===== src/rtl/layer_sequencer.sv =====
// rtl/layer_sequencer.sv - layer pass sequencer for the neuron processing unit
module layer_sequencer #(
  parameter int NUM_NEURONS = 4,
  parameter int PIPE_LAT    = 3,
  parameter int IDX_W       = 4
) (
  input  logic             clk,
  input  logic             rst,
  input  logic             start,
  input  logic             hold,
  output logic             ld_in,
  output logic             en_reg,
  output logic [IDX_W-1:0] w_idx,
  output logic             res_we,
  output logic [IDX_W-1:0] res_idx,
  output logic             busy,
  output logic             done
);

  localparam logic [2:0] S_IDLE  = 3'd0;
  localparam logic [2:0] S_LOAD  = 3'd1;
  localparam logic [2:0] S_ISSUE = 3'd2;
  localparam logic [2:0] S_DRAIN = 3'd3;
  localparam logic [2:0] S_FIN   = 3'd4;

  localparam logic [IDX_W-1:0] LAST_IDX = IDX_W'(NUM_NEURONS - 1);

  logic [2:0]          state_q, state_d;
  logic [IDX_W-1:0]    cnt_q, cnt_d;
  logic [IDX_W-1:0]    last_w_q, last_w_d;
  logic [PIPE_LAT-1:0] vld_q, vld_d;
  logic [IDX_W-1:0]    pidx_q [PIPE_LAT];
  logic [IDX_W-1:0]    pidx_d [PIPE_LAT];
  logic                issue;
  logic                tail_vld;
  logic [IDX_W-1:0]    tail_idx;

  assign tail_vld = vld_q[PIPE_LAT-1];
  assign tail_idx = pidx_q[PIPE_LAT-1];

  always_comb begin
    issue    = (state_q == S_ISSUE) && !hold;
    state_d  = state_q;
    cnt_d    = cnt_q;
    last_w_d = last_w_q;
    case (state_q)
      S_IDLE:  if (start) state_d = S_LOAD;
      S_LOAD: begin
        state_d = S_ISSUE;
        cnt_d   = '0;
      end
      S_ISSUE: begin
        if (!hold) begin
          last_w_d = cnt_q;
          // The counter parks on the terminal index instead of wrapping.
          if (cnt_q == LAST_IDX) state_d = S_DRAIN;
          else                   cnt_d   = cnt_q + IDX_W'(1);
        end
      end
      S_DRAIN: if (tail_vld && (tail_idx == LAST_IDX)) state_d = S_FIN;
      S_FIN:   state_d = S_IDLE;
      default: state_d = S_IDLE;
    endcase
  end

  // In-flight tracker: shifts every cycle, so a write lands PIPE_LAT cycles after its issue.
  always_comb begin
    vld_d     = {vld_q[PIPE_LAT-2:0], issue};
    pidx_d[0] = cnt_q;
    for (int i = 1; i < PIPE_LAT; i++) begin
      pidx_d[i] = pidx_q[i-1];
    end
  end

  always_ff @(posedge clk) begin
    if (!rst) begin
      state_q  <= S_IDLE;
      cnt_q    <= '0;
      last_w_q <= '0;
      vld_q    <= '0;
      for (int i = 0; i < PIPE_LAT; i++) begin
        pidx_q[i] <= '0;
      end
    end else begin
      state_q  <= state_d;
      cnt_q    <= cnt_d;
      last_w_q <= last_w_d;
      vld_q    <= vld_d;
      for (int i = 0; i < PIPE_LAT; i++) begin
        pidx_q[i] <= pidx_d[i];
      end
    end
  end

  // Outputs are gated by rst so they read zero for the whole time reset is held.
  assign ld_in   = rst && (state_q == S_LOAD);
  assign en_reg  = rst && issue;
  assign w_idx   = !rst ? '0 : (issue ? cnt_q : last_w_q);
  assign res_we  = rst && tail_vld;
  assign res_idx = (rst && tail_vld) ? tail_idx : '0;
  assign busy    = rst && (state_q != S_IDLE);
  assign done    = rst && (state_q == S_FIN);

endmodule


===== config.mk =====
export PLATFORM = asap7
export DESIGN_NAME = layer_sequencer
export DESIGN_NICKNAME = d
export VERILOG_FILES = /design/src/rtl/layer_sequencer.sv
export SDC_FILE = /design/constraint.sdc
export NUM_CORES = 1
export LEC_CHECK = 0
export BUFFER_PORTS_ARGS = -buffer_cell BUFx2_ASAP7_75t_R
export CAP_MARGIN = 20
export CORE_MARGIN = 1
export CORE_UTILIZATION = 49
export CORNER = TC
export CTS_CLUSTER_DIAMETER = 20
export DETAILED_ROUTE_END_ITERATION = 16
export PLACE_DENSITY = 0.71
export SYNTH_ARGS = -nofsm -noshare
export SYNTH_HDL_FRONTEND = slang
export SYNTH_SLANG_ARGS = --single-unit

===== constraint.sdc =====
# times in ps, capacitances in fF
create_clock -name clk -period 252 [get_ports clk]
set_clock_uncertainty 5 [all_clocks]
set_input_delay 12.6 -clock clk [delete_from_list [all_inputs] [get_ports clk]]
set_output_delay 12.6 -clock clk [all_outputs]
set_load 2 [all_outputs]

# Word level (Yosys, flattened, before mapping)

Memory sizes are Yosys's and may differ from the RTL's.
Cells that the tools add are included.

Bits in registers: 14
RAM bits: 12
Input port bits: 4
Output and inout port bits: 13
Logic and storage cells: 51
Memories: 1

Memories:

| memory | depth | bits a word | rd ports | clocked after memory_dff | write ports | RTL line | source |
|---|---|---|---|---|---|---|---|
| pidx_q | 3     | 4           | 3        | 0                        | 3           | 32       | `logic [IDX_W-1:0] pidx_q [PIPE_LAT];` |

Add/sub/neg operators: 1
Equality and inequality tests: 11
Mux-type cells: 16
Bitwise operators: 4
Reduce and logical (&&, ||, !) cells: 14

Operator list:

| kind                                                                   | count |
|---|---|
| 4-bit two-way mux                                                      | 8 |
| 3-bit two-way mux                                                      | 4 |
| 3-bit case mux with 4 select lines                                     | 1 |
| 4-bit by 2-bit equality test with 1-bit output (second input constant) | 2 |
| 2-bit != test (second input constant)                                  | 4 |
| 4-bit case mux with 2 select lines                                     | 1 |
| 1-bit logical AND                                                      | 7 |
| 3-bit by 2-bit equality test with 1-bit output (second input constant) | 2 |
| 4-bit by 1-bit adder with 4-bit output (second input constant)         | 1 |
| 4-bit AND reduction                                                    | 1 |
| 3-bit by 1-bit equality test with 1-bit output (second input constant) | 1 |
| 3-bit equality test (second input constant)                            | 1 |
| 3-bit logical NOT                                                      | 1 |
| 1-bit OR                                                               | 3 |
| 3-bit AND reduction                                                    | 1 |
| 3-bit nonzero test                                                     | 1 |
| 1-bit two-way mux                                                      | 2 |
| 2-bit by 1-bit != test with 1-bit output (second input constant)       | 1 |
| 2-bit AND reduction                                                    | 1 |
| 2-bit nonzero test                                                     | 1 |
| 1-bit logical NOT                                                      | 1 |
| 1-bit NOT                                                              | 1 |

# Depth between registers and ports, before layout

Gate-level depths: netlist of run 1.

Word-level depth: 4
Depth in mapped cells: 5
Depth with buffers taken out: 4

# Worst setup path after synthesis of run 1

Ideal clock, no wire load.

Path kind: reg2reg
From: register state_q[0]
To: register last_w_q[1]
Library setup time: 20.6 ps
Data arrival time: 189.6 ps
Required time: 226.4 ps
Path slack: 36.7 ps
Stages on the path, launching flop included: 6
Buffers on the path: 1
Period minus slack after synthesis: 215.3 ps
Cell sequence: DFFHQNx1 INVx3 OR4x1 BUFx6f AO21x2 AOI21x1

Word-level cells in the longest chain between the ends: 2

Ends and longest elaborated chain:

| item                                           | RTL line | source |
|---|---|---|
| start: declaration                             | 28       | `logic [2:0] state_q, state_d;` |
| start signal: assignment                       | 85       | `state_q <= state_d;` |
| 3-bit by 2-bit equality test with 1-bit output | 46       | `case (state_q)` |
| 2-bit AND reduction (no line)                  | --       |  |
| end signal: assignment                         | 87       | `last_w_q <= last_w_d;` |
| end: declaration                               | 30       | `logic [IDX_W-1:0] last_w_q, last_w_d;` |

Every way passes these cells.
A chain may end at the register's enable or synchronous reset.

# Worst setup path in the final report of run 1

From: register state_q[0]
To: output port w_idx[1]

Word-level cells in the longest chain between the ends: 4

Ends and longest elaborated chain:

| item                                           | RTL line | source |
|---|---|---|
| 3-bit by 2-bit equality test with 1-bit output | 42       | `issue = (state_q == S_ISSUE) && !hold;` |
| 1-bit logical AND                              | 42       |  |
| 4-bit two-way mux (2 in a row)                 | 98       | `assign w_idx = !rst ? '0 : (issue ? cnt_q : last_w_q);` |
| end: declaration                               | 13       | `output logic [IDX_W-1:0] w_idx,` |

Every way passes these cells.

==> out/qor.tcl, run 1 <==
set qor(cts_buffer_depth) 2
set qor(sequential_cell_area_um2) 7.58
set qor(path_cells) {INVx3 -> OR4x2 -> AO21x2 -> AOI21x1 -> BUFx3}
set qor(detail-route-antenna-nets) 0
set qor(first_pass_iters) 2
set qor(num_rows) 20
set qor(die-width_um) 7.59
set qor(initial_core_util_pct) 51.4
set qor(largest_net_degree_at_the_start_of_global_routing) 27
set qor(synth_warn) 2
set qor(post_layout_nonfiller_instances) 181
set qor(post_synth_xor_area_fraction_pct) 0
set qor(signed_area_change_from_the_synthesized_netlist_to_the_final_layout_pct) 26.3
set qor(share_of_layout_cells_above_drive_strength_1_pct) 41.8
set qor(most_common_cell_after_layout_fill_and_taps_aside) {DFFHQNx1_ASAP7_75t_R}
set qor(top_library_cells_by_usage_in_the_layout_fill_and_taps_aside) {26 x DFFHQNx1_ASAP7_75t_R, 18 x BUFx3_ASAP7_75t_R, 15 x NOR2x1_ASAP7_75t_R, 15 x BUFx2_ASAP7_75t_R, 9 x INVx1_ASAP7_75t_R}
set qor(cts_num_sinks) 26
set qor(vias_per_cell) 5.79
set qor(slew_viol_final) 0
set qor(dp_hpwl_um) 177
set qor(final.setup.worst_slack_ps) -20.8
set qor(syn-mean-instance-area_um2) 0.139
set qor(synth.top_cells.by_area) {DFFHQNx1_ASAP7_75t_R 50%, NOR2x1_ASAP7_75t_R 8.6%, AND2x2_ASAP7_75t_R 4.6%}
set qor(dp_cells) 165
set qor(floorplan_die_height_um) 7.59
set qor(synthesized_area_fraction_occupied_by_and_or_nand_nor_cells_pct) 28.4
set qor(die_area_um2) 57.5
set qor(critical_path.max_stage_delay_ps) 69
set qor(routedWlPerCell_um) 1.41
set qor(core_region_area_um2) 29.7
set qor(tritoncts) {built}
set qor(timing.hold.ws_ps) 3.02
set qor(timing_worst_slew_pin_value_ps) 84.0
set qor(cts_buffers) 3
set qor(yosys.area_share.adder_pct) 0
set qor(worst_path_cell_with_the_longest_stage_delay) {DFFHQNx1_ASAP7_75t_R}
set qor(timing.final.hold_violations) 0
set qor(worstPathMaxFanout) 6
set qor(design.portCount) 17
set qor(post-route-min-period_ps) 273
set qor(wire_length_of_the_first_global_routing_pass_um) 430
set qor(p_leak_uw) 0.0184
set qor(max_slew_margin_pct) 73.8
set qor(synth.distinct_cells) 27
set qor(min_period_over_period_pct) 108
set qor(overflow_left_after_global_routing) 0
set qor(startpoint_type) {flip-flop}
set qor(syn-num-nets) 114
set qor(power_density_over_cell_area_mw_per_mm2) 10900
set qor(wirelength_um) 256
set qor(timing_worst_setup_path_type) {flip-flop to output pin}
set qor(postLayoutCoreUtil_pct) 65.0
set qor(worst_hold_path_type) {input pin to flip-flop}
set qor(cp.arrival_ps) 255
set qor(critical_path.endpoint_type) {output pin}
set qor(clock_tree.root_cell) {BUFx2_ASAP7_75t_R}
set qor(outcome) {finished with violations}
set qor(drt-initial-drc-count) 32
set qor(worst-path-buf-inv) 2
set qor(final.setup.tns_ps) -81.5
set qor(synth-seq-area-share_pct) 49.6
set qor(vias) 1048
set qor(maxCapViolCount) 0
set qor(synth.largest_area_cell) {DFFHQNx1_ASAP7_75t_R}
set qor(yosys_register_bits) 26
set qor(setup_viol_count_final) 4
set qor(clock_tree.htree_level_count) 1
set qor(gr-usage-all-layers_pct) 5.72
set qor(via_count_of_the_first_global_routing_pass) 1007
set qor(synthesis.area_um2) 15.3
set qor(rsz0062_at_grt) {true}
set qor(synth_compound_area_share_pct) 14.4
set qor(syn-instance-count) 110
set qor(cpLargestDelayFamily) {flip-flops}
set qor(finalNetCount) 146
set qor(insertion_delay_ps) 50
set qor(critical_path_required_ps) 234
set qor(max-vdd-ir-drop_uv) 5730
set qor(multi_input_comb_area_um2) 6.94
set qor(total_power_uw) 210
set qor(synth_largest_type_area_fraction_pct) 49.6
set qor(synth_comb_area_leader) {simple AND/OR/NAND/NOR gates}
set qor(failing_checks) {negative setup slack}
set qor(port_buffers) 16
set qor(filler_cell_count) 158
set qor(gpl.final_weighted_congestion) 0.474
set qor(drt_drc_violations_left) 0
set qor(fmax_mhz) 3670
set qor(clkSlewWorstSetupHoldPaths_ps) 43
set qor(insertedDiodeCount) 0
sequential cells by signal, indices dropped and copies added (netlist names):
signal	cells
vld_q	3
last_w_q	4
state_q	3
cnt_q	4
pidx_q	12
area by class of cell:
cell class	count	share of cell area [%]
repair buffers	32	14.0
clock buffers	4	1.74
flip-flops and latches	26	39.2
well taps	40	6.04
inverters	12	3.02
multi-input cells	67	35.9
repair_timing:
action / CTS / global route
hold buffers: 1 / 0
pin swaps: 2 / 3
cloned: 1 / 0
setup buffers: 9 / 1
resized for setup: 9 / 5
hold endpoints to repair: 1 / 0
endpoints found under the setup margin: 5 / 6
path summary, 6_finish.rpt:
| check | start | endpoint | slack, ps | cells past startpoint |
|---|---|---|---|---|
| min reg2reg | pidx_q[0][4] | pidx_q[0][8] | 39 | 1 |
| min | rst | state_q[1] | 3 | 2 |
| max reg2reg | state_q[0] | cnt_q[1] | 24 | 6 |
| max | state_q[0] | w_idx[1] | -21 | 5 |
per-layer routing:
| layer | vias up | routed length [um] | global-route usage [%] |
|---|---|---|---|
| M1 | 438 | - | - |
| M2 | 537 | 90 | 11.3 |
| M3 | 57 | 137 | 12.5 |
| M4 | 16 | 20 | 2.28 |
| M5 | 0 | 6 | 1.67 |
| M6 | 0 | 0 | 0 |
| M7 | - | 0 | 0 |
synthesized netlist by cell type:
master / n
AND2x2_ASAP7_75t_R: 8
AND3x1_ASAP7_75t_R: 4
AND3x2_ASAP7_75t_R: 1
AND4x1_ASAP7_75t_R: 6
AO21x1_ASAP7_75t_R: 2
AO21x2_ASAP7_75t_R: 1
AO221x1_ASAP7_75t_R: 1
AO22x1_ASAP7_75t_R: 1
AO32x1_ASAP7_75t_R: 3
AOI21x1_ASAP7_75t_R: 2
BUFx2_ASAP7_75t_R: 3
BUFx3_ASAP7_75t_R: 1
BUFx6f_ASAP7_75t_R: 2
DFFHQNx1_ASAP7_75t_R: 26
INVx1_ASAP7_75t_R: 10
INVx2_ASAP7_75t_R: 1
INVx3_ASAP7_75t_R: 1
NAND2x1_ASAP7_75t_R: 7
NOR2x1_ASAP7_75t_R: 15
NOR3x1_ASAP7_75t_R: 1
OA211x2_ASAP7_75t_R: 6
OA21x2_ASAP7_75t_R: 1
OA22x2_ASAP7_75t_R: 1
OAI21x1_ASAP7_75t_R: 1
OR3x1_ASAP7_75t_R: 2
OR4x1_ASAP7_75t_R: 2
OR5x1_ASAP7_75t_R: 1
where the power goes:
| part | switching [uW] | total (uW) | internal [uW] |
|---|---|---|---|
| combinational | 14.5 | 29.2 | 14.7 |
| sequential | 1.89 | 127 | 125 |
| clock | 34.7 | 54.3 | 19.6 |
per-stage QoR:
step	area, um2	setup slack [ps]
after floorplan	15.3	36.7
after global placement	17.5	21.9
after detailed placement	17.5	18.8
after CTS	19.1	-20.9
after global routing	19.3	-28.1
final	19.3	-20.8
cell families (layout without fill, tap and decap cells):
logic type,after synthesis,after routing
AOI/OAI and AO/OA,19,19
buffers and inverters,18,48
DFF,26,26
and+or+nand+nor,47,48
No activity file was read; power rests on OpenSTA's default activity.
==> inputs of run 2 (changes only) <==
--- a/config.mk
+++ b/config.mk
@@ -13,6 +13,7 @@
 export CTS_CLUSTER_DIAMETER = 20
 export DETAILED_ROUTE_END_ITERATION = 16
 export PLACE_DENSITY = 0.71
+export RECOVER_POWER = 100
 export SYNTH_ARGS = -nofsm -noshare
 export SYNTH_HDL_FRONTEND = slang
 export SYNTH_SLANG_ARGS = --single-unit
==> run 2 against run 1 <==
Against the previous run:
- the run still ends with negative setup slack unresolved
- routed wire length increased by 0.78%
- die area unchanged
- first-iteration DRC count rose by 13%
- clock-buffer cell count unchanged
- global-route usage unchanged
==> out/qor.tcl, run 2 (same netlist as run 1, synthesis figures left out) <==
set qor(fmax_mhz) 3660
set qor(insertion_delay_ps) 50
set qor(drt-initial-drc-count) 36
set qor(wire_length_of_the_first_global_routing_pass_um) 430
set qor(power_density_over_cell_area_mw_per_mm2) 10900
set qor(regToRegSetupSlack_ps) 24
set qor(wirelength_um) 258
set qor(via_count_of_the_first_global_routing_pass) 1007
set qor(design.portCount) 17
set qor(timing.hold.worst_path_depth) 2
set qor(cts_buffers) 3
set qor(critical_path_required_ps) 234
set qor(die_area_um2) 57.5
set qor(hp-start) {rst}
set qor(final.setup.tns_ps) -83.0
set qor(place_worst_setup_slack_ps) 18.8
set qor(biggestRegsByFlops) {pidx_q: 12 flops, cnt_q: 4 flops, last_w_q: 4 flops}
set qor(cts_buffer_depth) 2
set qor(rsz0062_at_grt) {true}
set qor(clkSlewWorstSetupHoldPaths_ps) 43
set qor(worst_hold_path_type) {input pin to flip-flop}
set qor(num_rows) 20
set qor(routedWlPerCell_um) 1.43
set qor(signed_area_change_from_the_synthesized_netlist_to_the_final_layout_pct) 26.0
set qor(failing_checks) {negative setup slack}
set qor(p_leak_uw) 0.0182
set qor(die-width_um) 7.59
set qor(dp_hpwl_um) 177
set qor(largest_reg_flops) 12
set qor(timing_worst_slew_pin_value_ps) 84.2
set qor(vias) 1061
set qor(critical_path.endpoint_type) {output pin}
set qor(core_region_area_um2) 29.7
set qor(largest_net_degree_at_the_start_of_global_routing) 27
set qor(gpl.final_weighted_congestion) 0.474
set qor(min_to) {state_q[1]}
set qor(gr-usage-all-layers_pct) 5.72
set qor(regMostFlops) {pidx_q}
set qor(cp.arrival_ps) 256
set qor(crit_reg_reg_endpoint) {cnt_q[1]}
set qor(startpoint_type) {flip-flop}
set qor(drt_drc_violations_left) 0
set qor(filler_cell_count) 160
set qor(clock_tree.htree_level_count) 1
set qor(finalNetCount) 146
set qor(tritoncts) {built}
set qor(overflow_left_after_global_routing) 0
set qor(cts_num_sinks) 26
set qor(multi_input_comb_area_um2) 6.94
set qor(timing_worst_setup_path_type) {flip-flop to output pin}
set qor(r2r_start) {state_q[0]}
set qor(sequential_cell_area_um2) 7.58
set qor(clock_tree.root_cell) {BUFx2_ASAP7_75t_R}
set qor(max_slew_margin_pct) 73.7
set qor(maxCapViolCount) 0
set qor(post_layout_nonfiller_instances) 181
set qor(share_of_layout_cells_above_drive_strength_1_pct) 41.8
set qor(post-route-min-period_ps) 273
set qor(insertedDiodeCount) 0
set qor(port_buffers) 16
set qor(most_common_cell_after_layout_fill_and_taps_aside) {DFFHQNx1_ASAP7_75t_R}
set qor(floorplan_die_height_um) 7.59
set qor(top_library_cells_by_usage_in_the_layout_fill_and_taps_aside) {26 x DFFHQNx1_ASAP7_75t_R, 18 x BUFx2_ASAP7_75t_R, 15 x NOR2x1_ASAP7_75t_R, 15 x BUFx3_ASAP7_75t_R, 9 x INVx1_ASAP7_75t_R}
set qor(slew_viol_final) 0
set qor(min_period_over_period_pct) 108
set qor(first_pass_iters) 2
set qor(max-vdd-ir-drop_uv) 5710
set qor(worstPathMaxFanout) 6
set qor(detail-route-antenna-nets) 0
set qor(timing.final.hold_violations) 0
set qor(dp_cells) 165
set qor(initial_core_util_pct) 51.4
set qor(outcome) {finished with violations}
set qor(vias_per_cell) 5.86
set qor(setup_viol_count_final) 4
set qor(rr_worst_depth) 6
set qor(final.setup.worst_slack_ps) -21.4
## run 2: changes by cell type in the layout (fill, tap and decap cells not counted)
cell	before	now
BUFx2_ASAP7_75t_R	15	18
BUFx3_ASAP7_75t_R	18	15
## run 2: metrics by stage
step / power [uW] / cell area [um2] / hold WS (ps) / utilization [%]
3_5_place_dp: 155 / 17.5 / 44.1 / 58.7
2_1_floorplan: 150 / 15.3 / 14.4 / -
6_report: 210 / 19.3 / 3.23 / 64.8
3_3_place_gp: 154 / 17.5 / 43.8 / 58.7
5_1_grt: 215 / 19.3 / 3.00 / 64.8
4_1_cts: 210 / 19.1 / 1.46 / 64.1
## run 2: timing repair
action / 4_1_cts / 5_1_grt
hold buffers: 1 / 0
gates cloned: 1 / 0
pin swaps: 2 / 3
resized for setup: 9 / 5
endpoints found under the setup margin: 5 / 6
hold endpoints to repair: 1 / 0
setup buffers: 9 / 1
## run 2: where the power goes
part           total, uW  internal, uW  switching, uW
sequential           127           125           1.87
combinational       29.0          14.5           14.5
clock               54.2          19.6           34.6
total                210           159           51.0
## run 2: worst max-delay path by stage
stage / start / end / slack, ps
3_3_place_gp: state_q[0] / w_idx[1] / 22
3_5_place_dp: state_q[0] / w_idx[1] / 19
2_1_floorplan: state_q[0] / last_w_q[1] / 37
6_report: state_q[0] / w_idx[1] / -21
4_1_cts: state_q[2] / w_idx[1] / -21
5_1_grt: state_q[0] / w_idx[1] / -28
## run 2: cell type report
| class | count | area share, % |
|---|---|---|
| Multi-Input combinational cell | 67 | 36.0 |
| Tap cell | 40 | 6.05 |
| Inverter | 12 | 3.03 |
| Clock buffer | 4 | 1.74 |
| Sequential cell | 26 | 39.3 |
| Timing Repair Buffer | 32 | 13.8 |
## run 2: critical path, stage by stage (launching register included)
cell                  delay [ps]
DFFHQNx1_ASAP7_75t_R          69
INVx3_ASAP7_75t_R             13
OR4x2_ASAP7_75t_R             57
AO21x2_ASAP7_75t_R            33
AOI21x1_ASAP7_75t_R           13
BUFx3_ASAP7_75t_R             20
## run 2: layer usage
layer  GRT usage, %  vias to the layer above  wire length (um)
M7                0                        -                 0
M6                0                        0                 0
M5             1.67                        0                 6
M4             2.28                       14                20
M3             12.5                       59               139
M2             11.3                      550                91
M1                -                      438                 -
